File: src/rtl/div_unit.sv
// div_unit: iterative radix-2 restoring divider for the RV64M divide/remainder group
// (DIV, DIVU, REM, REMU and their W forms), living in the execute stage.
//
// One quotient bit is produced per cycle. Divide-by-zero and signed overflow bypass the
// iteration and finish in the cycle after start. The result is held in DONE until the
// memory-access stage is free to accept it.
//
// Build option:
//   DIV_EARLY_OUT_EN - when defined, an operation whose dividend magnitude is below the
//                      divisor magnitude skips the iteration (quotient 0, remainder is
//                      the dividend magnitude) and completes in two cycles.

module div_unit #(
  parameter int unsigned XLEN = 64
) (
  input  logic            clk,
  input  logic            rst_n,
  input  logic            clear,
  input  logic            start,
  input  logic [1:0]      op,
  input  logic            word,
  input  logic [XLEN-1:0] src1,
  input  logic [XLEN-1:0] src2,
  input  logic            ma_stall,
  output logic            stall,
  output logic [XLEN-1:0] result,
  output logic            done
);

  typedef enum logic [1:0] {
    StIdle,
    StCalc,
    StFixup,
    StDone
  } state_e;

  // Sign-extend a 32-bit value to the full register width.
  function automatic logic [XLEN-1:0] sext32(input logic [31:0] v);
    return {{(XLEN - 32){v[31]}}, v};
  endfunction

  // Zero-extend a 32-bit value to the full register width.
  function automatic logic [XLEN-1:0] zext32(input logic [31:0] v);
    return {{(XLEN - 32){1'b0}}, v};
  endfunction

  state_e          state_q;
  logic [5:0]      cnt_q;
  logic [XLEN-1:0] rem_q;      // partial remainder
  logic [XLEN-1:0] quo_q;      // dividend bits shifting out, quotient bits shifting in
  logic [XLEN-1:0] dvs_q;      // divisor magnitude
  logic            rem_sel_q;  // 1: REM/REMU, 0: DIV/DIVU
  logic            word_q;
  logic            q_neg_q;    // quotient must be negated
  logic            r_neg_q;    // remainder must be negated

  // Operand decode, only meaningful in IDLE while start is high.
  logic            is_signed;
  logic [XLEN-1:0] a_ext;
  logic [XLEN-1:0] b_ext;
  logic            a_neg;
  logic            b_neg;
  logic [XLEN-1:0] a_mag;
  logic [XLEN-1:0] b_mag;
  logic [XLEN-1:0] min_val;
  logic            div_zero;
  logic            overflow;
  logic [XLEN-1:0] special_res;
  logic [XLEN-1:0] quo_init;
  logic            early_out;

  // Bring both operands to the active width, then split them into sign and magnitude.
  always_comb begin
    is_signed = ~op[0];
    a_ext     = src1;
    b_ext     = src2;
    min_val   = {1'b1, {(XLEN - 1){1'b0}}};
    if (word) begin
      a_ext   = is_signed ? sext32(src1[31:0]) : zext32(src1[31:0]);
      b_ext   = is_signed ? sext32(src2[31:0]) : zext32(src2[31:0]);
      min_val = sext32(32'h8000_0000);
    end
    a_neg    = is_signed & a_ext[XLEN-1];
    b_neg    = is_signed & b_ext[XLEN-1];
    a_mag    = a_neg ? (~a_ext + 1'b1) : a_ext;
    b_mag    = b_neg ? (~b_ext + 1'b1) : b_ext;
    div_zero = (b_ext == '0);
    overflow = is_signed & (a_ext == min_val) & (b_ext == '1);
    // W dividends are left-aligned so the MSB tap is the same for both widths.
    quo_init = word ? {a_mag[31:0], {(XLEN - 32){1'b0}}} : a_mag;
  end

  // Results that bypass the iteration: divide by zero and signed overflow.
  always_comb begin
    special_res = '0;
    if (div_zero) begin
      if (op[1]) begin
        special_res = word ? sext32(src1[31:0]) : src1;
      end else begin
        special_res = '1;
      end
    end else if (!op[1]) begin
      special_res = a_ext;
    end
  end

`ifdef DIV_EARLY_OUT_EN
  // Dividend smaller than divisor: the quotient is zero and the remainder is the dividend.
  always_comb begin
    early_out = (a_mag < b_mag);
  end
`else
  // Every regular operation runs the full iteration.
  always_comb begin
    early_out = 1'b0;
  end
`endif

  // One restoring step: shift in the next dividend bit and try to subtract the divisor.
  logic [XLEN:0]   shifted;
  logic [XLEN+1:0] diff;
  logic            borrow;
  logic [XLEN-1:0] rem_step;
  logic [XLEN-1:0] quo_step;

  always_comb begin
    shifted  = {rem_q, quo_q[XLEN-1]};
    diff     = {1'b0, shifted} - {2'b00, dvs_q};
    borrow   = diff[XLEN+1];
    rem_step = borrow ? shifted[XLEN-1:0] : diff[XLEN-1:0];
    quo_step = {quo_q[XLEN-2:0], ~borrow};
  end

  // Sign correction, quotient/remainder selection and W-form sign extension.
  logic [XLEN-1:0] q_fix;
  logic [XLEN-1:0] r_fix;
  logic [XLEN-1:0] sel_fix;
  logic [XLEN-1:0] fix_res;

  always_comb begin
    q_fix   = q_neg_q ? (~quo_q + 1'b1) : quo_q;
    r_fix   = r_neg_q ? (~rem_q + 1'b1) : rem_q;
    sel_fix = rem_sel_q ? r_fix : q_fix;
    fix_res = word_q ? sext32(sel_fix[31:0]) : sel_fix;
  end

  // Hold execute while an op waits in IDLE or iterates; DONE lets the pipeline advance.
  always_comb begin
    stall = ~clear & ((start & (state_q != StDone)) |
                      (state_q == StCalc) | (state_q == StFixup));
  end

  // Control FSM with registered result and done.
  always_ff @(posedge clk) begin
    if (!rst_n) begin
      state_q   <= StIdle;
      cnt_q     <= '0;
      rem_q     <= '0;
      quo_q     <= '0;
      dvs_q     <= '0;
      rem_sel_q <= 1'b0;
      word_q    <= 1'b0;
      q_neg_q   <= 1'b0;
      r_neg_q   <= 1'b0;
      result    <= '0;
      done      <= 1'b0;
    end else if (clear) begin
      state_q <= StIdle;
      cnt_q   <= '0;
      done    <= 1'b0;
    end else begin
      unique case (state_q)
        StIdle: begin
          done <= 1'b0;
          if (start) begin
            rem_sel_q <= op[1];
            word_q    <= word;
            q_neg_q   <= a_neg ^ b_neg;
            r_neg_q   <= a_neg;
            dvs_q     <= b_mag;
            if (div_zero || overflow) begin
              result  <= special_res;
              done    <= 1'b1;
              state_q <= StDone;
            end else if (early_out) begin
              quo_q   <= '0;
              rem_q   <= a_mag;
              state_q <= StFixup;
            end else begin
              quo_q   <= quo_init;
              rem_q   <= '0;
              cnt_q   <= word ? 6'd31 : 6'd63;
              state_q <= StCalc;
            end
          end
        end
        StCalc: begin
          rem_q <= rem_step;
          quo_q <= quo_step;
          cnt_q <= cnt_q - 6'd1;
          if (cnt_q == 6'd0) begin
            state_q <= StFixup;
          end
        end
        StFixup: begin
          result  <= fix_res;
          done    <= 1'b1;
          state_q <= StDone;
        end
        StDone: begin
          // The access stage takes the result on the same edge we leave DONE.
          if (!ma_stall) begin
            done    <= 1'b0;
            state_q <= StIdle;
          end
        end
        default: begin
          state_q <= StIdle;
          done    <= 1'b0;
        end
      endcase
    end
  end

endmodule

File: config.mk
export PLATFORM = ihp-sg13g2
export DESIGN_NAME = div_unit
export DESIGN_NICKNAME = d
export VERILOG_FILES = /design/src/rtl/div_unit.sv
export SDC_FILE = /design/constraint.sdc
export NUM_CORES = 1
export LEC_CHECK = 0
export BUFFER_PORTS_ARGS = -buffer_cell sg13g2_buf_2
export CAP_MARGIN = 25
export CELL_PAD_IN_SITES_DETAIL_PLACEMENT = 0
export CELL_PAD_IN_SITES_GLOBAL_PLACEMENT = 2
export CORE_AREA = 20 20 344 379
export DETAILED_ROUTE_END_ITERATION = 8
export DIE_AREA = 0 0 364 399
export MAX_ROUTING_LAYER = Metal4
export PLACE_DENSITY_LB_ADDON = 0.1
export SLEW_MARGIN = 5
export SYNTH_ARGS = -nofsm -noshare
export SYNTH_HDL_FRONTEND = slang
export SYNTH_SLANG_ARGS = --single-unit
File: constraint.sdc
create_clock -name clk -period 4 [get_ports clk]
set_input_delay 0.6 -clock clk [delete_from_list [all_inputs] [get_ports clk]]
set_output_delay 0.6 -clock clk [all_outputs]
set_load 0.03 [all_outputs]
==> Yosys cells after proc, flatten, opt, wreduce, memory -nomap -nowiden <==
Index checks and enable logic that the tools add are counted.
{ "totals": {"ff_bits": 269, "in_bits": 136, "out_inout_bits": 66, "word_cells": 98} }
{ "op_classes": {"add_sub_neg": 6, "eq_ne": 11, "n_mux": 39, "n_bitwise": 17, "reduce_logical": 14} }
{ "ops": {"columns": ["operator", "count"], "rows": [
  ["2-to-1 mux 64 bit", 22],
  ["one-hot mux 64 bit (2 select lines)", 3],
  ["adder 64 x 1 -> 64 bit (second input constant)", 4],
  ["NOT 64 bit", 4],
  ["subtractor 65 x 64 -> 66 bit", 1],
  ["equality test 64 bit", 1],
  ["equality test 64 bit (second input constant)", 1],
  ["logical NOT 64 bit", 1],
  ["2-to-1 mux 63 bit", 1],
  ["2-to-1 mux 6 bit", 3],
  ["one-hot mux 6 bit (2 select lines)", 1],
  ["inequality test 2 bit (second input constant)", 5],
  ["AND reduction 3 bit", 3],
  ["2-to-1 mux 2 bit", 4],
  ["one-hot mux 2 bit (4 select lines)", 1],
  ["AND reduction 4 bit", 2],
  ["AND 1 bit", 6],
  ["logical NOT 6 bit", 1],
  ["subtractor 6 x 1 -> 6 bit (second input constant)", 1],
  ["equality test 2 bit (second input constant)", 2],
  ["NOT 1 bit", 4],
  ["nonzero test 2 bit", 2],
  ["2-to-1 mux 1 bit", 3],
  ["one-hot mux 1 bit (3 select lines)", 1],
  ["9 further kinds", 10]
]} }

==> Longest topological paths before layout <==
Gate-level depths: netlist (run 1).
{ "logic_depth": {"ltp_word": 9, "ltp_mapped": 25, "depth_no_buf": 17} }

==> Least setup slack after synthesis (run 1) <==
OpenSTA, ideal clock, no wires.
{ "synth_timing": {"kind": "input -> register", "from": "in src2[0]", "to": "reg result[32]", "setup_ns": 0.117, "arrival_ns": 3.296, "t_required_ns": 3.883, "slack_ns": 0.587, "path_stages": 25, "path_buffers": 9, "cell_sequence": "buf_4 -> nor4_2 -> nand4_1 -> nor4_2 -> and4_1 -> buf_2 -> nand4_1 -> nor4_2 -> and4_1 -> buf_2 -> nand3_1 -> buf_2 -> or3_1 -> buf_8 -> o21ai_1 -> nand2_1 -> or2_1 -> buf_4 -> a21oi_2 -> buf_8 -> nand2_1 -> buf_4 -> buf_4 -> a221oi_1 -> a21o_1"} }
{ "synth_between": {"elab_chain_len": 7, "elab_cells_between_ends": 12, "classes_between": "eq/ne: 2; mux: 6; bitwise: 1; reduce/logical: 3"} }
{ "synth_rtl": {"columns": ["element", "line_no", "text"], "rows": [
  ["start: declaration", "23", "input logic [XLEN-1:0] src2,"],
  ["2-to-1 mux 64 bit", "80", "b_ext = is_signed ? sext32(src2[31:0]) : zext32(src2[31:0]);"],
  ["2-to-1 mux 64 bit (*)", "78", "if (word) begin"],
  ["equality test 64 bit / logical NOT 64 bit (equally long branches)", "88, 87", null],
  ["AND 1 bit / 2-to-1 mux 64 bit (equally long branches)", "88, 96", null],
  ["logical OR 1 bit / 2-to-1 mux 64 bit (equally long branches)", "181", "if (div_zero || overflow) begin"],
  ["inequality test 2 bit (no source line) / 2-to-1 mux 64 bit (equally long branches)", null, null],
  ["AND reduction 4 bit (no source line) / one-hot mux 64 bit (2 select lines) (equally long branches)", null, null],
  ["end signal: assignment", "182", "result <= special_res;"],
  ["end signal: assignment", "206", "result <= fix_res;"],
  ["end: declaration", "26", "output logic [XLEN-1:0] result,"]
]} }
Every way passes the cells marked *; elsewhere a longest branch is shown, timed or not. The select of a mux whose other input is x is not followed.
A chain may end at the register's enable or synchronous reset.

==> Worst setup path in the final report (run 1) <==
{ "layout_timing": {"from": "in src2[0]", "to": "reg result[2]"} }
Same word-level chain as after synthesis.

==> out/metrics.csv, run 1 <==
metric,value,unit
ys_types,35,
crit_buf_inv,3,
seq_area_frac_synth,29.5,%
final_common_cell,nor2_1,
grt_util_all_layers,16.2,%
powerDensity,156,nW/um^2
cts_tree,done,
first_pass_iters,6,
syn_area_per_cell,12.2,sq um
worstPathRequired,4.16,ns
fp.coreArea,115000,sq um
clkPwrFrac,36.0,%
num_vias,25468,
ys_top_cells_by_area,"dfrbpq_1 (29%), xnor2_1 (8.3%), o21ai_1 (8.0%)",
r2r_end,rem_q[60],
worst-r2r-cell-count,21,
cp-start-kind,primary input,
num_io_pins,202,
drive_gt1_share,7.45,%
fin_skew,0.0122,ns
leakagePower,4260,nW
endpoint,result[2],
post-route-min-period,3.73,ns
grt_pass1_vias,25050,
drv_fanout,0,
hold_viol,0,
period_share,93.2,%
place_congestion,0.678,
path_depth,18,
layout_common_cells,"nor2_1 (464), o21ai_1 (396), a21oi_1 (352)",
rrSetupSlack,0.34,ns
port_buffers,201,
switching_share,22.6,%
grt.overflow.total,0,
routed_wl,134,mm
yosysWarnings,1,
synth_cells,3650,
cp-startpoint,src2[0],
maxCapViolations,0,
antenna_found_initial,0,
seq_power_share,50.2,%
worstSetupPathType,in -> reg,
hold_class,reg -> reg,
die_area,145000,sq um
nets,4129,
n_antenna_cell,0,
clk_latency,0.29,ns
setup_viol,0,
fin_cells,3998,
die_y,399,um
rsz0062_at_grt,no,
fillers,7498,
slowest_stage,and4_1,
worst_slew_pin_slew,0.549,ns
initial_utilization,38.9,%
maxSlewHeadroom,78.1,%
drt_iter0_markers,1552,
dp.cells,3947,
outcome,finished clean,
crit_chain,buf_2 -> nor4_2 -> nand4_1 -> nor4_2 -> and4_1 -> nand4_1 -> nor4_2 -> and4_1 -> nand3_1 -> or3_1 -> o21ai_1 -> nand2_1 -> or2_1 -> a21o_1 -> buf_2 -> buf_1 -> o21ai_1 -> and2_1,
clockBufferDepth,3,
yosysTopAreaCellShare,29.5,%
tapCellCount,0,
dp_hpwl,112,mm
r2r-start,rem_q[8],
clkTransAtPathRegs,0.03,ns
htree_levels,3,
vias_per_cell,6.37,
p_int,0.00593,W
ys.flop_type,dfrbpq_1,
critPathCaptureType,flip-flop,
ant_nets,0,
power.total,0.00767,W
ys_seq_elements,269,
worstPathMaxFanout,8,
syn-cell-area,44700,sq um
area_delta_synth_final,10.0,%
cts.sinks,269,
wire_per_inst,33.5,um
max_clock_freq,268,MHz
std_cell_rows,94,
grt_start_max_net_pins,9,
share_comb_of_total_power,13.9,%
grt_pass1_wl,193,mm
die_w,364,um
crit_family,simple AND/OR/NAND/NOR gates,
cts_root_buffer,buf_16,
arrival,3.89,ns
crit_top_cell,nor4_2,
cts_made_buffers,43,
slowest_delay,0.30,ns
finalMaxSlewViolations,0,
synth.largest_area_cell,dfrbpq_1,
p_sw,0.00173,W
peakVddDrop,0.00882,V
drc,0,
flip-flops by register name, indices dropped and copies added, names as in the netlist:
register and flops:
result 64, word_q 1, quo_q 64, state_q 2, cnt_q 6, dvs_q 64
rem_q 64, r_neg_q 1, rem_sel_q 1, q_neg_q 1, done 1
worst reg2reg max path, stage by stage, from the launching register on:
cell	delay [ns]
dfrbpq_1	0.25
xor2_1	0.12
nor4_1	0.27
a221oi_1	0.16
nor2b_1	0.11
a221oi_1	0.29
a221oi_1	0.14
buf_1	0.15
o21ai_1	0.30
a21oi_2	0.21
o21ai_1	0.10
nand3_1	0.16
nand4_1	0.09
nand3_1	0.20
o21ai_1	0.14
a21oi_1	0.12
buf_8	0.11
buf_1	0.09
buf_1	0.16
nor4_1	0.17
xnor2_1	0.14
o21ai_1	0.07
per-layer routing:
metal	up-vias	track usage (%)	wire, um	share of wire, %
Metal4	0	0.177	6140	4.6
Metal2	11912	27.7	65000	49
Metal1	12718	-	-	-
Metal5	-	-	0	0
Metal3	838	19.8	62800	47
power by group through the flow:
stage / Sequential, W / Combinational (W) / Clock [W]
finish: 0.00385 / 0.00106 / 0.00276
global route: 0.00386 / 0.00118 / 0.00289
CTS: 0.00385 / 0.00105 / 0.00278
detailed placement: 0.00388 / 0.00105 / 0
global placement: 0.00387 / 0.00104 / 0
floorplan: 0.00380 / 0.000782 / 0
cell usage after synthesis (81+ instances only):
cell	count
xor2_1	86
inv_1	126
a221oi_1	81
nor2_1	464
nor3_1	183
nand2_1	336
nand2b_1	99
a21oi_1	353
dfrbpq_1	269
o21ai_1	396
buf_1	422
xnor2_1	256
cells by family (layout without fill, tap and decap cells):
logic type,Yosys count,after routing,share of synthesized area (%)
AOI/OAI and AO/OA,908,908,19.9
xor gates and xnor gates,342,342,11.1
buffers and inverters,647,727,11.1
DFF,269,269,29.5
muxes,4,4,0.162
other,1,269,0.0162
and+or+nand+nor,1479,1479,28.2
how the worst min path moves through the flow:
stage	start	end	slack (ns)	cells past startpoint
floorplan	cnt_q[2]	cnt_q[2]	0.28	2
global placement	result[61]	result[61]	0.28	2
detailed placement	result[61]	result[61]	0.28	2
CTS	result[61]	result[61]	0.29	2
global route	result[61]	result[61]	0.31	2
finish	result[61]	result[61]	0.29	2
final cells by class:
cell class                 instances  area [sq um]  share of cell area [%]
multi-input combinational       2733         26500                    54.0
inverter                         126           686                    1.40
sequential                       269         13200                    26.8
tie                              269          1950                    3.97
timing repair buffer             551          4540                    9.23
clock buffer                      50          2250                    4.57
timing repair:
item                                   CTS  global route
endpoints found under the hold margin    0             0
hold buffers                             0             0
resized for setup                        0             3
setup endpoints to repair                0            24
setup buffers                            0             1
through the flow:
stage	hold slack (ns)	utilization (%)	TNS [ns]	setup WS (ns)	cell area [sq um]
2_1_floorplan	0.278	-	0	0.587	46600
3_3_place_gp	0.281	40.8	0	0.00310	46900
3_5_place_dp	0.284	40.8	-0.266	-0.144	46900
4_1_cts	0.291	42.7	0	0.197	49100
5_1_grt	0.311	42.8	0	0.00156	49100
6_report	0.287	42.8	0	0.270	49100
(Power assumes the default switching activity.)
==> run 2, diff against run 1 <==
--- a/config.mk
+++ b/config.mk
@@ -7,7 +7,7 @@
 export LEC_CHECK = 0
 export BUFFER_PORTS_ARGS = -buffer_cell sg13g2_buf_2
 export CAP_MARGIN = 25
-export CELL_PAD_IN_SITES_DETAIL_PLACEMENT = 0
+export CELL_PAD_IN_SITES_DETAIL_PLACEMENT = 2
 export CELL_PAD_IN_SITES_GLOBAL_PLACEMENT = 2
 export CORE_AREA = 20 20 344 379
 export DETAILED_ROUTE_END_ITERATION = 8
==> run 2 against run 1 <==
- worst setup slack worse by 0.083 ns
- final area barely moved
- final cell count hardly changed
- sequential power is essentially flat
- maximum frequency is 2.2% lower
- power rose by 0.69%
- clock skew shrank 0.0019 ns
- core utilization about the same
- via count grew 1.1%
- sequential share of layout area about the same
==> out/metrics.csv, run 2 (synthesized netlist as in run 1, its figures left out) <==
metric,value,unit
slowest_stage,and4_1,
worstSetupPathType,in -> reg,
drive_gt1_share,7.50,%
ant_nets,0,
first_pass_iters,5,
finalMaxSlewViolations,0,
worst_slew_pin_slew,0.533,ns
wire_per_inst,36.9,um
outcome,finished clean,
die_y,399,um
worst_slack,0.187,ns
grt_start_max_net_pins,9,
hold_class,reg -> reg,
grt.overflow.total,0,
post-route-min-period,3.81,ns
dpl_cell_area,46900,sq um
fin_skew,0.0103,ns
htree_levels,3,
worstPathRequired,4.17,ns
initial_utilization,38.9,%
maxCapViolations,0,
area_delta_synth_final,10.1,%
clockBufferDepth,3,
drv_fanout,0,
num_vias,25744,
port_buffers,201,
worstPathMaxFanout,8,
drc,0,
dp.cells,3947,
cts.sinks,269,
cp-start-kind,primary input,
grt_util_all_layers,18.0,%
max_clock_freq,262,MHz
arrival,3.98,ns
cts_root_buffer,buf_16,
cts_made_buffers,43,
dp_hpwl,124,mm
slowest_delay,0.32,ns
hold_buffers,0,
pre_cts_ws,-0.161,ns
layout_common_cells,"nor2_1 (464), o21ai_1 (396), a21oi_1 (352)",
critPathCaptureType,flip-flop,
drt_iter0_markers,1561,
vias_per_cell,6.44,
grt_pass1_wl,217,mm
antenna_found_initial,0,
final_area,49200,sq um
routed_wl,148,mm
powerDensity,157,nW/um^2
clk_latency,0.29,ns
crit_chain,buf_2 -> nor4_2 -> nand4_1 -> nor4_2 -> and4_1 -> nand4_1 -> nor4_2 -> and4_1 -> nand3_1 -> or3_1 -> o21ai_1 -> nand2_1 -> or2_1 -> a21o_1 -> buf_1 -> buf_1 -> o21ai_1 -> and3_1,
fin_setup_tns,0,ns
grt_pass1_vias,27224,
die_w,364,um
final_common_cell,nor2_1,
period_share,95.3,%
crit_top_cell,nor4_2,
fp.coreArea,115000,sq um
num_io_pins,202,
setup_viol,0,
clkTransAtPathRegs,0.03,ns
leakagePower,4190,nW
peakVddDrop,0.00834,V
hold_viol,0,
die_area,145000,sq um
maxSlewHeadroom,78.7,%
tapCellCount,0,
std_cell_rows,94,
place_congestion,0.678,
n_antenna_cell,0,
cts_tree,done,
fin_cells,4000,
nets,4131,
-- run 2: cell type report --
type	instances	area, sq um
Clock buffer	50	2250
Fill cell	8141	65800
Inverter	126	686
Multi-Input combinational cell	2733	26600
Sequential cell	269	13200
Tie cell	269	1950
Timing Repair Buffer	553	4570
-- run 2: what timing repair did --
item | CTS | global route
setup buffers | 0 | 3
resized for setup | 0 | 4
setup endpoints to repair | 0 | 46
-- run 2: routing by layer --
layer / wire, um / vias to the layer above / global-route usage [%]
Metal1: - / 12722 / -
Metal2: 76100 / 12383 / 32.2
Metal3: 65100 / 639 / 20.5
Metal4: 6310 / 0 / 0.621
Metal5: 0 / - / -
-- run 2: worst max-delay path, delay by kind of cell --
family / cells / cell delay, ns
AOI/OAI and AO/OA: 3 / 0.53
buffers and inverters: 3 / 0.44
and+or+nand+nor: 12 / 2.40
-- run 2: worst paths after layout --
kind,start,end,slack [ns],depth (start not counted)
worst min register to register,cnt_q[5],cnt_q[5],0.30,2
worst min-delay path,cnt_q[5],cnt_q[5],0.30,2
worst max-delay path,src2[0],result[60],0.19,18
worst max register to register,quo_q[1],result[63],0.30,17
-- run 2: where the power goes --
group,switching [W],internal [W]
clock,0.000967,0.00180
sequential,0.0000932,0.00376
combinational,0.000725,0.000375
-- run 2: stage by stage --
stage,util [%],total power [W],hold WS (ns)
global placement,40.8,0.00492,0.281
CTS,42.7,0.00772,0.303
floorplan,-,0.00459,0.278
detailed placement,40.8,0.00496,0.294
finish,42.8,0.00772,0.299
global route,42.8,0.00797,0.310
